### src/rtl/mem_copy_pkg.sv
// Shared definitions for the memory block copier: default widths and the
// copy FSM state encoding. The optional running checksum is enabled by
// defining the CHECKSUM_EN macro.
package mem_copy_pkg;

    localparam int DEF_ADDR_W = 12;
    localparam int DEF_DATA_W = 16;
    localparam int DEF_LEN_W  = 13;

    typedef enum logic [1:0] {
        IDLE  = 2'd0,
        READ  = 2'd1,
        WRITE = 2'd2,
        FIN   = 2'd3
    } state_t;

endpackage

### src/rtl/mem_copy_addr_gen.sv
// Address generator for the block copier: holds the source/destination base
// addresses, the copy length and the running word index. Produces the
// current source and destination addresses (wrapping modulo 2**ADDR_W) and a
// flag marking the final word of the copy.
module mem_copy_addr_gen #(
    parameter int ADDR_W = 12,
    parameter int LEN_W  = 13
)(
    input  logic              clk,
    input  logic              rst,
    input  logic              i_load,
    input  logic [ADDR_W-1:0] i_src,
    input  logic [ADDR_W-1:0] i_dst,
    input  logic [LEN_W-1:0]  i_len,
    input  logic              i_inc,
    output logic [ADDR_W-1:0] o_src_addr,
    output logic [ADDR_W-1:0] o_dst_addr,
    output logic              o_last
);

    logic [ADDR_W-1:0] r_src;
    logic [ADDR_W-1:0] r_dst;
    logic [LEN_W-1:0]  r_len;
    logic [LEN_W-1:0]  r_index;

    // Latch the copy parameters on an accepted start; step the index after each write.
    always_ff @(posedge clk or negedge rst) begin
        if (!rst) begin
            r_src   <= '0;
            r_dst   <= '0;
            r_len   <= '0;
            r_index <= '0;
        end else if (i_load) begin
            r_src   <= i_src;
            r_dst   <= i_dst;
            r_len   <= i_len;
            r_index <= '0;
        end else if (i_inc) begin
            r_index <= r_index + LEN_W'(1);
        end
    end

    // Only the low ADDR_W index bits matter for the address: the sum wraps naturally.
    assign o_src_addr = r_src + r_index[ADDR_W-1:0];
    assign o_dst_addr = r_dst + r_index[ADDR_W-1:0];
    assign o_last     = (r_index == (r_len - LEN_W'(1)));

endmodule

### src/rtl/mem_block_copier.sv
// Simple DMA engine: copies LENGTH words from SRC to DST in the data memory,
// one read cycle followed by one write cycle per word, strictly ascending.
// Optional feature: define CHECKSUM_EN to add a modulo-2**DATA_W sum of the
// copied words on the checksum output.
module mem_block_copier
    import mem_copy_pkg::*;
#(
    parameter int ADDR_W = DEF_ADDR_W,
    parameter int DATA_W = DEF_DATA_W,
    parameter int LEN_W  = DEF_LEN_W
)(
    input  logic              clk,
    input  logic              rst,
    input  logic              start,
    input  logic [ADDR_W-1:0] src_addr,
    input  logic [ADDR_W-1:0] dst_addr,
    input  logic [LEN_W-1:0]  length,
    output logic              busy,
    output logic              done,
    output logic              mem_read,
    output logic              mem_write,
    output logic [ADDR_W-1:0] addr,
    output logic [DATA_W-1:0] write_data,
    input  logic [DATA_W-1:0] read_data
`ifdef CHECKSUM_EN
    ,
    output logic [DATA_W-1:0] checksum
`endif
);

    state_t            r_state;
    state_t            w_state_next;
    logic [DATA_W-1:0] r_buf;
    logic              w_accept;
    logic [ADDR_W-1:0] w_src_cur;
    logic [ADDR_W-1:0] w_dst_cur;
    logic              w_last;

    assign w_accept = (r_state == IDLE) && start;

    mem_copy_addr_gen #(
        .ADDR_W (ADDR_W),
        .LEN_W  (LEN_W)
    ) u_addr_gen (
        .clk        (clk),
        .rst        (rst),
        .i_load     (w_accept),
        .i_src      (src_addr),
        .i_dst      (dst_addr),
        .i_len      (length),
        .i_inc      (r_state == WRITE),
        .o_src_addr (w_src_cur),
        .o_dst_addr (w_dst_cur),
        .o_last     (w_last)
    );

    // State register; reset abandons any copy in flight immediately.
    always_ff @(posedge clk or negedge rst) begin
        if (!rst) begin
            r_state <= IDLE;
        end else begin
            r_state <= w_state_next;
        end
    end

    // Next-state logic: a zero-length request skips straight to FIN.
    always_comb begin
        w_state_next = r_state;
        unique case (r_state)
            IDLE:    if (start) w_state_next = (length == '0) ? FIN : READ;
            READ:    w_state_next = WRITE;
            WRITE:   w_state_next = w_last ? FIN : READ;
            FIN:     w_state_next = IDLE;
            default: w_state_next = IDLE;
        endcase
    end

    // Outputs decode from the state alone, so reset clears them without waiting for a clock.
    always_comb begin
        busy       = 1'b0;
        done       = 1'b0;
        mem_read   = 1'b0;
        mem_write  = 1'b0;
        addr       = '0;
        write_data = '0;
        unique case (r_state)
            IDLE: ;
            READ: begin
                busy     = 1'b1;
                mem_read = 1'b1;
                addr     = w_src_cur;
            end
            WRITE: begin
                busy       = 1'b1;
                mem_write  = 1'b1;
                addr       = w_dst_cur;
                write_data = r_buf;
            end
            FIN: begin
                busy = 1'b1;
                done = 1'b1;
            end
            default: ;
        endcase
    end

    // Capture the word read from memory so it can be written back next cycle.
    always_ff @(posedge clk or negedge rst) begin
        if (!rst) begin
            r_buf <= '0;
        end else if (r_state == READ) begin
            r_buf <= read_data;
        end
    end

`ifdef CHECKSUM_EN
    logic [DATA_W-1:0] r_checksum;

    // Running sum of copied words; cleared on start, held after done.
    always_ff @(posedge clk or negedge rst) begin
        if (!rst) begin
            r_checksum <= '0;
        end else if (w_accept) begin
            r_checksum <= '0;
        end else if (r_state == READ) begin
            r_checksum <= r_checksum + read_data;
        end
    end

    assign checksum = r_checksum;
`endif

endmodule

### config.mk
export PLATFORM = asap7
export DESIGN_NAME = mem_block_copier
export DESIGN_NICKNAME = d
export VERILOG_FILES = /design/src/rtl/mem_copy_pkg.sv /design/src/rtl/mem_copy_addr_gen.sv /design/src/rtl/mem_block_copier.sv
export SDC_FILE = /design/constraint.sdc
export NUM_CORES = 1
export LEC_CHECK = 0
export ABC_CLOCK_PERIOD_IN_PS = 510
export BUFFER_PORTS_ARGS = -buffer_cell BUFx2_ASAP7_75t_R
export CAP_MARGIN = 20
export CORE_MARGIN = 1
export CORE_UTILIZATION = 45
export CORNER = BC
export CTS_CLUSTER_DIAMETER = 5
export DETAILED_ROUTE_END_ITERATION = 7
export PLACE_DENSITY_LB_ADDON = 0.3
export SYNTH_ARGS = -nofsm -noshare
export SYNTH_HDL_FRONTEND = slang
export SYNTH_SLANG_ARGS = --single-unit
### constraint.sdc
# times in ps, capacitances in fF
create_clock -name clk -period 510 [get_ports clk]
set_input_delay 25.5 -clock clk [delete_from_list [all_inputs] [get_ports clk]]
set_output_delay 25.5 -clock clk [all_outputs]
set_load 2 [all_outputs]
=== Word level (Yosys, flattened, before mapping) ===
Cells that the tools add are included.
Widths: inputs -> output; s select.

* Flip-flop bits (word level): 68
* Input port bits: 56
* Output and inout bits: 32
* Logic and storage cells: 32

* $add $sub $neg: 4
* Eq/ne operators: 5
* Mux-type cells: 12
* Reductions and logical operators: 5

{| class="wikitable"
|+ Operators with widths
! cell !! count
|-
| $mux 13 || 2
|-
| $add 12x12->12 || 2
|-
| $pmux 12 s2 || 1
|-
| $mux 16 || 1
|-
| $add 13x1->13 const B || 1
|-
| $eq 13x13->1 || 1
|-
| $logic_not 13->1 || 1
|-
| $sub 13x1->13 const B || 1
|-
| $pmux 2 s4 || 1
|-
| $mux 2 || 3
|-
| $eq 2x2->1 const B || 2
|-
| $mux 1 || 4
|-
| $reduce_or 3->1 || 1
|-
| $eq 2x1->1 const B || 1
|-
| $logic_not 2->1 || 1
|-
| $ne 2x2->1 const B || 1
|-
| $reduce_bool 2->1 || 1
|-
| $logic_and 1x1->1 || 1
|}

=== Longest topological paths before layout ===
Gate-level depths: netlist of the first run.

* Depth in word-level cells: 4
* Mapped depth: 9
* Gate-level depth less buffers: 9

=== Modules after synthesis ===
A second synthesis of the first run with hierarchy kept.

* Cell total of the unflattened synthesis: 517
* Area, all modules: 71.748 um^2

{| class="wikitable"
|+ Modules (own cells, without submodules)
! module !! times used !! cells each !! area an instance (um^2) !! sequential area each (um^2)
|-
| mem_copy_addr_gen || 1 || 415 || 56.089 || 18.954
|-
| mem_block_copier || 1 || 102 || 15.659 || 6.823
|}

=== Worst setup path after synthesis of the first run ===
Ideal clock, no wire load.

* Path kind: register -> output
* Start point: reg r_state[0]
* End point: out addr[10]
* Data arrival time: 254.0 ps
* Required time: 484.5 ps
* Path slack: 230.5 ps
* Cell stages (with the launch flop): 10
* Path buffers: 1
* Path through: DFFASRHQNx1 -> INVx2 -> BUFx2 -> OA21x2 -> OA211x2 -> AO21x1 -> OR5x1 -> AND2x2 -> OA211x2 -> AO21x1

* Cells in the longest elaborated chain, start to end: 2
* Elaborated cells on any way between the ends: 3
* Those cells by class: eq/ne: 2; mux: 1

{| class="wikitable"
|+ Ends and longest elaborated chain
! item !! RTL line !! source
|-
| start: declaration || mem_block_copier.sv:31 || <nowiki>state_t r_state;</nowiki>
|-
| start signal: assignment || mem_block_copier.sv:62 || <nowiki>r_state <= w_state_next;</nowiki>
|-
| $eq 2x2->1 / $eq 2x1->1 (equally long branches) || mem_block_copier.sv:86 || <nowiki>unique case (r_state)</nowiki>
|-
| $pmux 12 s2 * || mem_block_copier.sv:86 ||
|-
| end: declaration || mem_block_copier.sv:22 || <nowiki>output logic [ADDR_W-1:0] addr,</nowiki>
|}

Every way passes the cells marked *; elsewhere a longest branch is shown, timed or not.

=== Final worst setup path of the first run ===
Ends and elaborated chain as after synthesis.

==> impl_metrics.toml, run 1 <==
[detailed_routing]
antenna_left = 0
vias = 5176
wire_per_inst_um = 1.76
drtIter0Drc = 137
dr.pass1.iters = 3
avgViaCountPerCell = 6.64
drc = 0
wl_mm = 1.37

[sta]
worst_slew_pin_slew_ps = 245
finalMaxSlewViolations = 0
setup_tns_ps = 0
grt_setup_unrepaired = "no"
fin_crit_ps = 433
setup_viol_count_final = 0
max_slew_margin = 0.235
finalClockSkew_ps = 2.41
fmax_mhz = 2310
hold_violations = 0
whs_ps = 1.57
timing.final.crit_share = 0.849

[worst_hold_path]
whs_path_depth = 3
min_path_type = "in2reg"
holdPathEnd = "u_addr_gen.r_src[3]$_DFFE_PN0P_"
min_from = "src_addr[3]"

[flow_run]
cap_violations = 0

[floorplan]
die_width_um = 14.3
die_y_um = 14.3
rows = 45
io_pins = 88
core_area_um2 = 149
die_area_um2 = 204
initial_core_util = 0.457

[global_routing]
grt_max_degree = 69
grt.overflow.total = 0
grt_usage = 0.0819
grt_pass1_vias = 4894
grt_pass1_wl_mm = 2.21

[place]
gp_congestion = 0.558
numPortBuffers = 87
hpwl_mm = 1.04

[setup_path]
crit_type = "reg2out"
regToRegStartpoint = "u_addr_gen.r_index[0]$_DFFE_PN0P_"
crit_path_max_fanout = 24
timing.rr.end = "u_addr_gen.r_index[12]$_DFFE_PN0P_"
ff2ff_path_depth = 8
worstSetupStartpointType = "register"
r2r_slack_ps = 215
worstPathArrival_ps = 408
critPathCaptureType = "output port"
required_ps = 485

[clock_network]
htreeDepth = 3
clockBufferDepth = 2
ctsResizeCount = 0
cts_sinks = 68
tritoncts = "done"
clock_latency_ps = 46
path_clk_slew_ps = 17
cts_made_buffers = 9
cts_root_buffer = "BUFx4"

[logic_synthesis]
ys_warn_count = 1
yosysUniqueCellTypes = 41
syn_inst = 504
seq_area_frac_synth = 0.379
syn_area_um2 = 68.0
avgSynthCellArea_um2 = 0.135
ys_seq_elements = 68

[finish]
layout_commonest_cell = "BUFx2"
drive_gt1_frac = 0.404
area_delta_synth_final_pct = 21.6
nets = 741
final_cell_mix = "BUFx2, AO21x1, DFFASRHQNx1, TIEHIx1, NOR2x1"
diodes = 0

[run_status]
status = "finished, final reports clean"

[power_and_ir_drop]
power-per-cell-area_nw_per_um2 = 5810
p_leak_uw = 0.0505
ir_drop_mv = 1.51
## synth_stat cells (all sizes together)
library cell   n  share of area
AO21          81           0.10
DFFASRHQN     68           0.38
NOR2          61          0.078
AND2          34          0.044
BUF           34          0.039
INV           34          0.022
XNOR2         27          0.064
AND3          19          0.024
OA21          19          0.029
NAND2         18          0.024
OR3           15          0.020
AND4          12          0.018
OR4           12          0.018
OA211         11          0.019
OAI21          9          0.015
XOR2           9          0.021
OR2            8          0.012
MAJ            5         0.0096
OR5            5         0.0086
AND5           4         0.0069
AOI21          4         0.0069
AO32           3         0.0051
AO31           2         0.0069
NAND3          2         0.0047
OA31           2         0.0064
AO221          1         0.0021
AOI221         1         0.0030
AOI22          1         0.0021
NOR3           1         0.0024
OA221          1         0.0034
TIEHI          1        0.00064
## cell families (layout without fill, tap and decap cells)
kind of cell	count (synthesis)	in the layout	synth area share
buffers and inverters	68	187	0.0615
adder cells (fa/ha/maj)	5	5	0.00964
flip-flops	68	68	0.379
other	1	68	0.000643
AND/OR/NAND/NOR	191	191	0.261
AO/OA/AOI/OAI	135	135	0.203
XOR/XNOR	36	36	0.0849
## registers in the layout (all words and copies together) (netlist names)
signal,flops
u_addr_gen.r_dst,12
u_addr_gen.r_index,13
r_buf,16
u_addr_gen.r_src,12
r_state,2
u_addr_gen.r_len,13
## cell type report
cell class              instances  area (um2)
inverters                      34        1.52
multi-input cells             367        38.0
repair buffers                137        10.1
clock buffers                  13        1.47
tie cells                      68        2.97
clock inverters                 3       0.233
well taps                      90        2.62
flip-flops and latches         68        25.8
fillers                       806        66.2
## repair_timing
item	4_1_cts	5_1_grt
endpoints found under the hold margin	38	9
hold buffers	38	9
setup buffers	0	0
## stage by stage
stage | total power (uW) | std cells | instance area, um2 | setup slack [ps] | util
after floorplan | 300 | 571 | 71.0 | 231 | -
after global placement | 331 | 717 | 77.6 | 139 | 0.521
after detailed placement | 333 | 717 | 77.6 | 136 | 0.521
after CTS | 481 | 771 | 82.1 | 84.5 | 0.551
after global routing | 495 | 780 | 82.7 | 70.2 | 0.555
final | 480 | 780 | 82.7 | 76.9 | 0.555
## worst max-delay path, stage by stage, from the launching register on
cell and delay [ps]:
DFFASRHQNx1 101, NAND2x2 47, BUFx3 44, AOI21x1 19, XNOR2x2 29, OR5x1 34, AND2x2 20, OA211x2 22
AO21x1 16, BUFx2 15
## worst max-delay path by stage
| stage | to | slack, ps | startpoint | cells after the start |
|---|---|---|---|---|
| 2_1_floorplan | addr[10] | 231 | r_state[0]$_DFFE_PN0P_ | 9 |
| 6_report | addr[10] | 77 | r_state[0]$_DFFE_PN0P_ | 9 |
| 3_3_place_gp | addr[10] | 139 | r_state[0]$_DFFE_PN0P_ | 9 |
| 3_5_place_dp | addr[10] | 136 | r_state[0]$_DFFE_PN0P_ | 9 |
| 5_1_grt | addr[10] | 70 | r_state[0]$_DFFE_PN0P_ | 9 |
| 4_1_cts | addr[10] | 84 | r_state[0]$_DFFE_PN0P_ | 9 |
## metal layers
metal	GRT usage	up-vias	share of wire	routed length [um]
M2	0.190	2782	0.38	523
M4	0.0176	64	0.092	126
M7	0	-	0	0
M1	-	2020	-	-
M5	0.0351	0	0.046	63
M3	0.158	310	0.48	658
M6	0	0	0	0
## where the power goes
group          internal (uW)  leakage (uW)  total, uW  switching, uW
Sequential               158       0.00792        174           16.4
Combinational           97.2        0.0412        162           64.7
Clock                   72.1       0.00132        144           72.0
Total                    327        0.0505        480            153
(Power assumes the default switching activity.)
==> inputs of run 2 (changes only) <==
--- a/config.mk
+++ b/config.mk
@@ -5,7 +5,8 @@
 export SDC_FILE = /design/constraint.sdc
 export NUM_CORES = 1
 export LEC_CHECK = 0
-export ABC_CLOCK_PERIOD_IN_PS = 510
+export ABC_AREA = 1
+export ABC_CLOCK_PERIOD_IN_PS = 400
 export BUFFER_PORTS_ARGS = -buffer_cell BUFx2_ASAP7_75t_R
 export CAP_MARGIN = 20
 export CORE_MARGIN = 1
==> constraint.sdc (replaced) <==
# times in ps, capacitances in fF
create_clock -name clk -period 400 [get_ports clk]
set_input_delay 20 -clock clk [delete_from_list [all_inputs] [get_ports clk]]
set_output_delay 20 -clock clk [all_outputs]
set_load 2 [all_outputs]
==> run 2 against run 1 <==
  * The flow now finishes with violations (negative hold slack)
  * Die area rose by 1.7%
  * Clock power rose by 40%
  * Register-to-register slack got worse by 97 ps
  * Cell area rose by 8.1%
  * Critical path depth rose by 2
  * First-iteration DRC count fell by 17%
  * Synthesized area rose by 2.0%
  * Non-clock buffer count rose by 60
  * Utilization rose by 4.0 points
  * Final cell count rose by 13%
  * Clock skew rose by 0.40 ps
  * Sequential power rose to 3.0 times the previous value
  * Largest cell class unchanged
  * Highest routed layer unchanged
==> impl_metrics.toml, run 2 <==
[global_routing]
grt_pass1_wl_mm = 2.30
grt_usage = 0.0838
grt.overflow.total = 0
grt_max_degree = 69
grt_pass1_vias = 5123

[logic_synthesis]
yosysMostFrequentCell = "NOR2x1"
ys_seq_elements = 68
yosysUniqueCellTypes = 31
synth_common_cells = "NOR2x1, DFFASRHQNx1, AO21x1"
seq_area_frac_synth = 0.372
avgSynthCellArea_um2 = 0.129
synthArstFlopShare = 1.00
syn_area_um2 = 69.4
ys_warn_count = 1
ys_top_cells_by_area = "DFFASRHQNx1, NOR2x1, AO21x1"
synth_ff_type = "DFFASRHQNx1"
synth_top_area_share = 0.372
yosysTopAreaCell = "DFFASRHQNx1"
syn_inst = 536

[finish]
area_delta_synth_final_pct = 28.9
nets = 844
largest_reg_flops = 16
reg.largest.list = "r_buf: 16 flops, u_addr_gen.r_index: 13 flops, u_addr_gen.r_len: 13 flops"
diodes = 0
layout_commonest_cell = "BUFx2"
multi_input_area_um2 = 38.8
final_cell_mix = "BUFx2, NOR2x1, DFFASRHQNx1, TIEHIx1, AO21x1"
top_register = "r_buf"
drive_gt1_frac = 0.343
regArea_um2 = 25.8
num-fill-cells = 788

[clock_network]
cts_hold_buf = 107
cts_made_buffers = 9
tritoncts = "done"
cts_root_buffer = "BUFx4"
htreeDepth = 3
path_clk_slew_ps = 17
clockBufferDepth = 2
cts_sinks = 68
cts_setup_buffers = 0
clock_latency_ps = 47
ctsResizeCount = 0

[setup_path]
crit_path_max_fanout = 17
critPathCaptureType = "output port"
worstPathArrival_ps = 347
required_ps = 380
worstSetupStartpointType = "register"
ff2ff_path_depth = 11
crit_type = "reg2out"

[sta]
fin_crit_ps = 367
setup_viol_count_final = 0
finalClockSkew_ps = 2.81
hold_violations = 1
grt_setup_unrepaired = "no"
max_slew_margin = 0.148
layout_setup_ws_ps = 33.4
timing.final.crit_share = 0.916
whs_ps = -0.0455
worst_slew_pin_slew_ps = 273
finalMaxSlewViolations = 0
fmax_mhz = 2730
setup_tns_ps = 0

[run_status]
violations = "negative hold slack"
status = "finished with violations"

[power_and_ir_drop]
ir_drop_mv = 4.07
p_clk_frac = 0.119
swShare = 0.452
p_leak_uw = 0.0457
p_int_uw = 930
combPwrFrac = 0.573
power-per-cell-area_nw_per_um2 = 19000
pwr-share-seq = 0.308
p_sw_uw = 768

[floorplan]
die_area_um2 = 208
rows = 45
core_area_um2 = 150
die_width_um = 14.4
initial_core_util = 0.462
io_pins = 88
die_y_um = 14.4

[detailed_routing]
drtIter0Drc = 114
m4_length_um = 142
antenna_left = 0
wl_m2_um = 538
dr.pass1.iters = 3
wire_per_inst_um = 1.59
drc = 0
wl_m3_um = 671
avgViaCountPerCell = 6.14
wl_mm = 1.40
vias = 5421

[place]
gp_congestion = 0.552
post-place-ws_ps = 85.5
hpwl_mm = 1.03
numPortBuffers = 87

[worst_hold_path]
min_path_type = "in2async"

[flow_run]
cap_violations = 0
-- run 2: cells by family (layout without fill, tap and decap cells) --
logic type / after synthesis / in the layout / synth area share
simple gates: 234 / 234 / 0.328
compound gates: 129 / 129 / 0.186
buf+inv: 85 / 275 / 0.0690
flops: 68 / 68 / 0.372
xor+xnor: 19 / 19 / 0.0444
other cells: 1 / 68 / 0.000631
-- run 2: critical path, cell delays in order (launching register included) --
cell and delay, ps:
DFFASRHQNx1 72, NAND2x2 52, NAND2x1 18, AO21x1 22, NAND2x1 17, NOR2x1 20, NAND2x1 16, NOR2x1 14
NOR2x1 10, XOR2x2 27, NOR2x2 6, BUFx2 19
-- run 2: routing by layer --
layer | share of wire | GRT usage | vias up
M6 | 0 | 0 | 0
M2 | 0.38 | 0.189 | 2927
M7 | 0 | 0 | -
M5 | 0.034 | 0.0272 | 0
M1 | - | - | 2149
M4 | 0.10 | 0.0296 | 49
M3 | 0.48 | 0.164 | 296
-- run 2: path summary, 6_finish.rpt --
kind / slack, ps / to / start
max in group asynchronous: 329 / u_addr_gen.r_index[3]$_DFFE_PN0P_ / rst
worst min-delay path: -0.05 / r_buf[1]$_DFFE_PN0P_ / rst
min in group clk: 3 / r_state[1]$_DFFE_PN0P_ / start
worst max-delay path: 33 / addr[7] / r_state[0]$_DFFE_PN0P_
worst min register to register: 50 / u_addr_gen.r_index[3]$_DFFE_PN0P_ / u_addr_gen.r_index[3]$_DFFE_PN0P_
worst max register to register: 118 / r_state[1]$_DFFE_PN0P_ / r_state[0]$_DFFE_PN0P_
-- run 2: layout make-up --
cell class              instances  share of cell area
clock buffers                  14              0.0196
clock inverters                 2             0.00196
inverters                      62              0.0315
multi-input cells             382               0.434
flip-flops and latches         68               0.288
well taps                      90              0.0294
tie cells                      68              0.0333
repair buffers                197               0.162
-- run 2: metrics by stage --
stage | total power, uW | cell area (um2) | cells | hold WS (ps) | util
after floorplan | 1350 | 72.3 | 603 | 3.10 | -
after global placement | 1460 | 79.7 | 760 | 34.8 | 0.530
after detailed placement | 1480 | 79.7 | 760 | 34.9 | 0.530
after CTS | 1700 | 89.4 | 883 | 1.43 | 0.595
after global routing | 1760 | 89.4 | 883 | 1.06 | 0.595
final | 1700 | 89.4 | 883 | -0.0455 | 0.595
-- run 2: power by group through the flow --
stage	Sequential [uW]	Combinational, uW	Clock, uW
after floorplan	491	861	0
after global placement	529	935	0
after detailed placement	527	948	0
after CTS	523	971	205
after global routing	531	1020	212
final	523	973	202
==> inputs of run 3 (changes only) <==
--- a/config.mk
+++ b/config.mk
@@ -12,6 +12,7 @@
 export CORE_MARGIN = 1
 export CORE_UTILIZATION = 45
 export CORNER = BC
+export CTS_BUF_LIST = BUFx2_ASAP7_75t_R
 export CTS_CLUSTER_DIAMETER = 5
 export DETAILED_ROUTE_END_ITERATION = 7
 export PLACE_DENSITY_LB_ADDON = 0.3
==> run 3 against run 2 <==
  * The flow now finishes without violations
  * Clock skew increased by 0.86 ps
  * Via count decreased by 1.5%
  * Count of clock-buffer cells in the layout decreased by 4
  * Register-to-register slack about the same
  * Sequential power about the same
  * Hold slack improved by 5.9 ps
  * Global-route usage about the same
  * Utilization decreased by 0.48 points
  * Clock power decreased by 34%
  * First-iteration DRC count unchanged
  * Cell area decreased by 0.80%
  * Wire length decreased by 0.14%
  * Critical endpoint unchanged
  * Largest cell class unchanged
==> impl_metrics.toml, run 3 (synthesis gave the netlist of run 2 again) <==
[finish]
nets = 845
top_register = "r_buf"
layout_commonest_cell = "BUFx2"
drive_gt1_frac = 0.344
final_cell_mix = "BUFx2, NOR2x1, DFFASRHQNx1, TIEHIx1, AO21x1"
diodes = 0
fin_util = 0.590
area_delta_synth_final_pct = 27.9
reg.largest.list = "r_buf: 16 flops, u_addr_gen.r_index: 13 flops, u_addr_gen.r_len: 13 flops"
num-fill-cells = 792
largest_reg_flops = 16

[power_and_ir_drop]
ir_drop_mv = 3.67
p_leak_uw = 0.0449
power-per-cell-area_nw_per_um2 = 18300

[detailed_routing]
drc = 0
wl_m2_um = 553
wl_mm = 1.40
drtIter0Drc = 114
vias = 5339
routed.top_layer = "M5"
wire_per_inst_um = 1.58
dr.pass1.iters = 4
antenna_left = 0
avgViaCountPerCell = 6.04
m4_length_um = 131
wl_m3_um = 668

[clock_network]
tritoncts = "done"
path_clk_slew_ps = 27
cts_hold_buf = 108
clock_latency_ps = 46
cts_setup_buffers = 0
htreeDepth = 3
ctsResizeCount = 0
cts_sinks = 68
cts_root_buffer = "BUFx2"
cts_made_buffers = 9
clockBufferDepth = 2

[run_status]
status = "finished, final reports clean"

[setup_path]
regToRegStartpoint = "r_state[0]$_DFFE_PN0P_"
crit_family = "simple AND/OR/NAND/NOR gates"
crit_slowest_cell = "DFFASRHQNx1"
ff2ff_path_depth = 11
timing.rr.end = "r_state[1]$_DFFE_PN0P_"
worstSetupStartpointType = "register"
crit_path_max_fanout = 19
critPathCaptureType = "output port"
crit_chain = "INVx3 > NOR2x2 > NAND2x1 > NAND2x1 > XOR2x2 > INVx2 > NOR2x2 > NAND2x1 > NOR2x1 > NOR2x1 > XOR2x2 > NOR2x2 > BUFx2"
cpPeakStageDelay_ps = 75
required_ps = 380
r2r_slack_ps = 117
worstPathArrival_ps = 348
worst-path-buf-inv = 3
crit_type = "reg2out"

[worst_hold_path]
min_from = "dst_addr[6]"
holdPathEnd = "u_addr_gen.r_dst[6]$_DFFE_PN0P_"
min_path_type = "in2reg"
whs_path_depth = 4

[place]
hpwl_mm = 1.03
numPortBuffers = 87
gp_congestion = 0.552

[floorplan]
die_y_um = 14.4
die_width_um = 14.4
rows = 45
core_area_um2 = 150
io_pins = 88
initial_core_util = 0.462
die_area_um2 = 208

[sta]
max_slew_margin = 0.258
worst_slew_pin_slew_ps = 238
whs_ps = 5.88
fmax_mhz = 2720
timing.final.crit_share = 0.920
hold_violations = 0
finalMaxSlewViolations = 0
setup_tns_ps = 0
fin_crit_ps = 368
finalClockSkew_ps = 3.67
setup_viol_count_final = 0
grt_setup_unrepaired = "no"

[global_routing]
grt.overflow.total = 0
grt_pass1_wl_mm = 2.31
grt_usage = 0.0841
grt_max_degree = 69
grt_pass1_vias = 5100

[flow_run]
cap_violations = 0
-- run 3: cell types whose count changed in the layout (fill, tap and decap cells not counted) --
cell / before / now
BUFx12: 1 / 0
BUFx2: 195 / 205
BUFx4: 9 / 0
BUFx8: 3 / 0
INVx2: 2 / 6
-- run 3: how the worst max path moves through the flow --
stage          slack, ps  cells past startpoint        to              startpoint
2_1_floorplan        142                     12  addr[10]  r_state[1]$_DFFE_PN0P_
3_3_place_gp          92                     12   addr[7]  r_state[0]$_DFFE_PN0P_
3_5_place_dp          85                     11   addr[7]  r_state[0]$_DFFE_PN0P_
4_1_cts               31                     11   addr[7]  r_state[0]$_DFFE_PN0P_
5_1_grt               13                     11   addr[7]  r_state[0]$_DFFE_PN0P_
6_report              32                     13   addr[7]  r_state[0]$_DFFE_PN0P_
-- run 3: stage by stage --
stage          setup WS (ps)  cells  power [uW]  cell area [um2]
2_1_floorplan            142    603        1350             72.3
3_3_place_gp            92.1    760        1460             79.7
3_5_place_dp            85.5    760        1480             79.7
4_1_cts                 30.6    884        1630             88.7
5_1_grt                 12.6    884        1690             88.7
6_report                32.0    884        1630             88.7
-- run 3: cell type report --
cell class,count,area (um2),share of cell area
multi-input cells,382,38.8,0.438
flip-flops and latches,68,25.8,0.291
repair buffers,198,14.5,0.164
tie cells,68,2.97,0.0335
inverters,62,2.81,0.0317
well taps,90,2.62,0.0296
clock buffers,10,0.729,0.00822
clock inverters,6,0.408,0.00460
-- run 3: routing by layer --
metal | vias to the layer above | global-route usage
M6 | 0 | 0
M1 | 2151 | -
M7 | - | 0
M2 | 2859 | 0.195
M5 | 0 | 0.0265
M4 | 41 | 0.0280
M3 | 288 | 0.163
-- run 3: report_power, final --
| group | switching [uW] | internal (uW) |
|---|---|---|
| logic | 541 | 431 |
| clock network | 93.9 | 39.5 |
| registers | 134 | 387 |
| total | 769 | 857 |
-- run 3: worst register-to-register path: cells and delay by family, from the launching register on --
family / cells / stage delay, ps
and+or+nand+nor: 7 / 118
DFF: 1 / 75
buffers and inverters: 1 / 48
AOI/OAI and AO/OA: 3 / 37
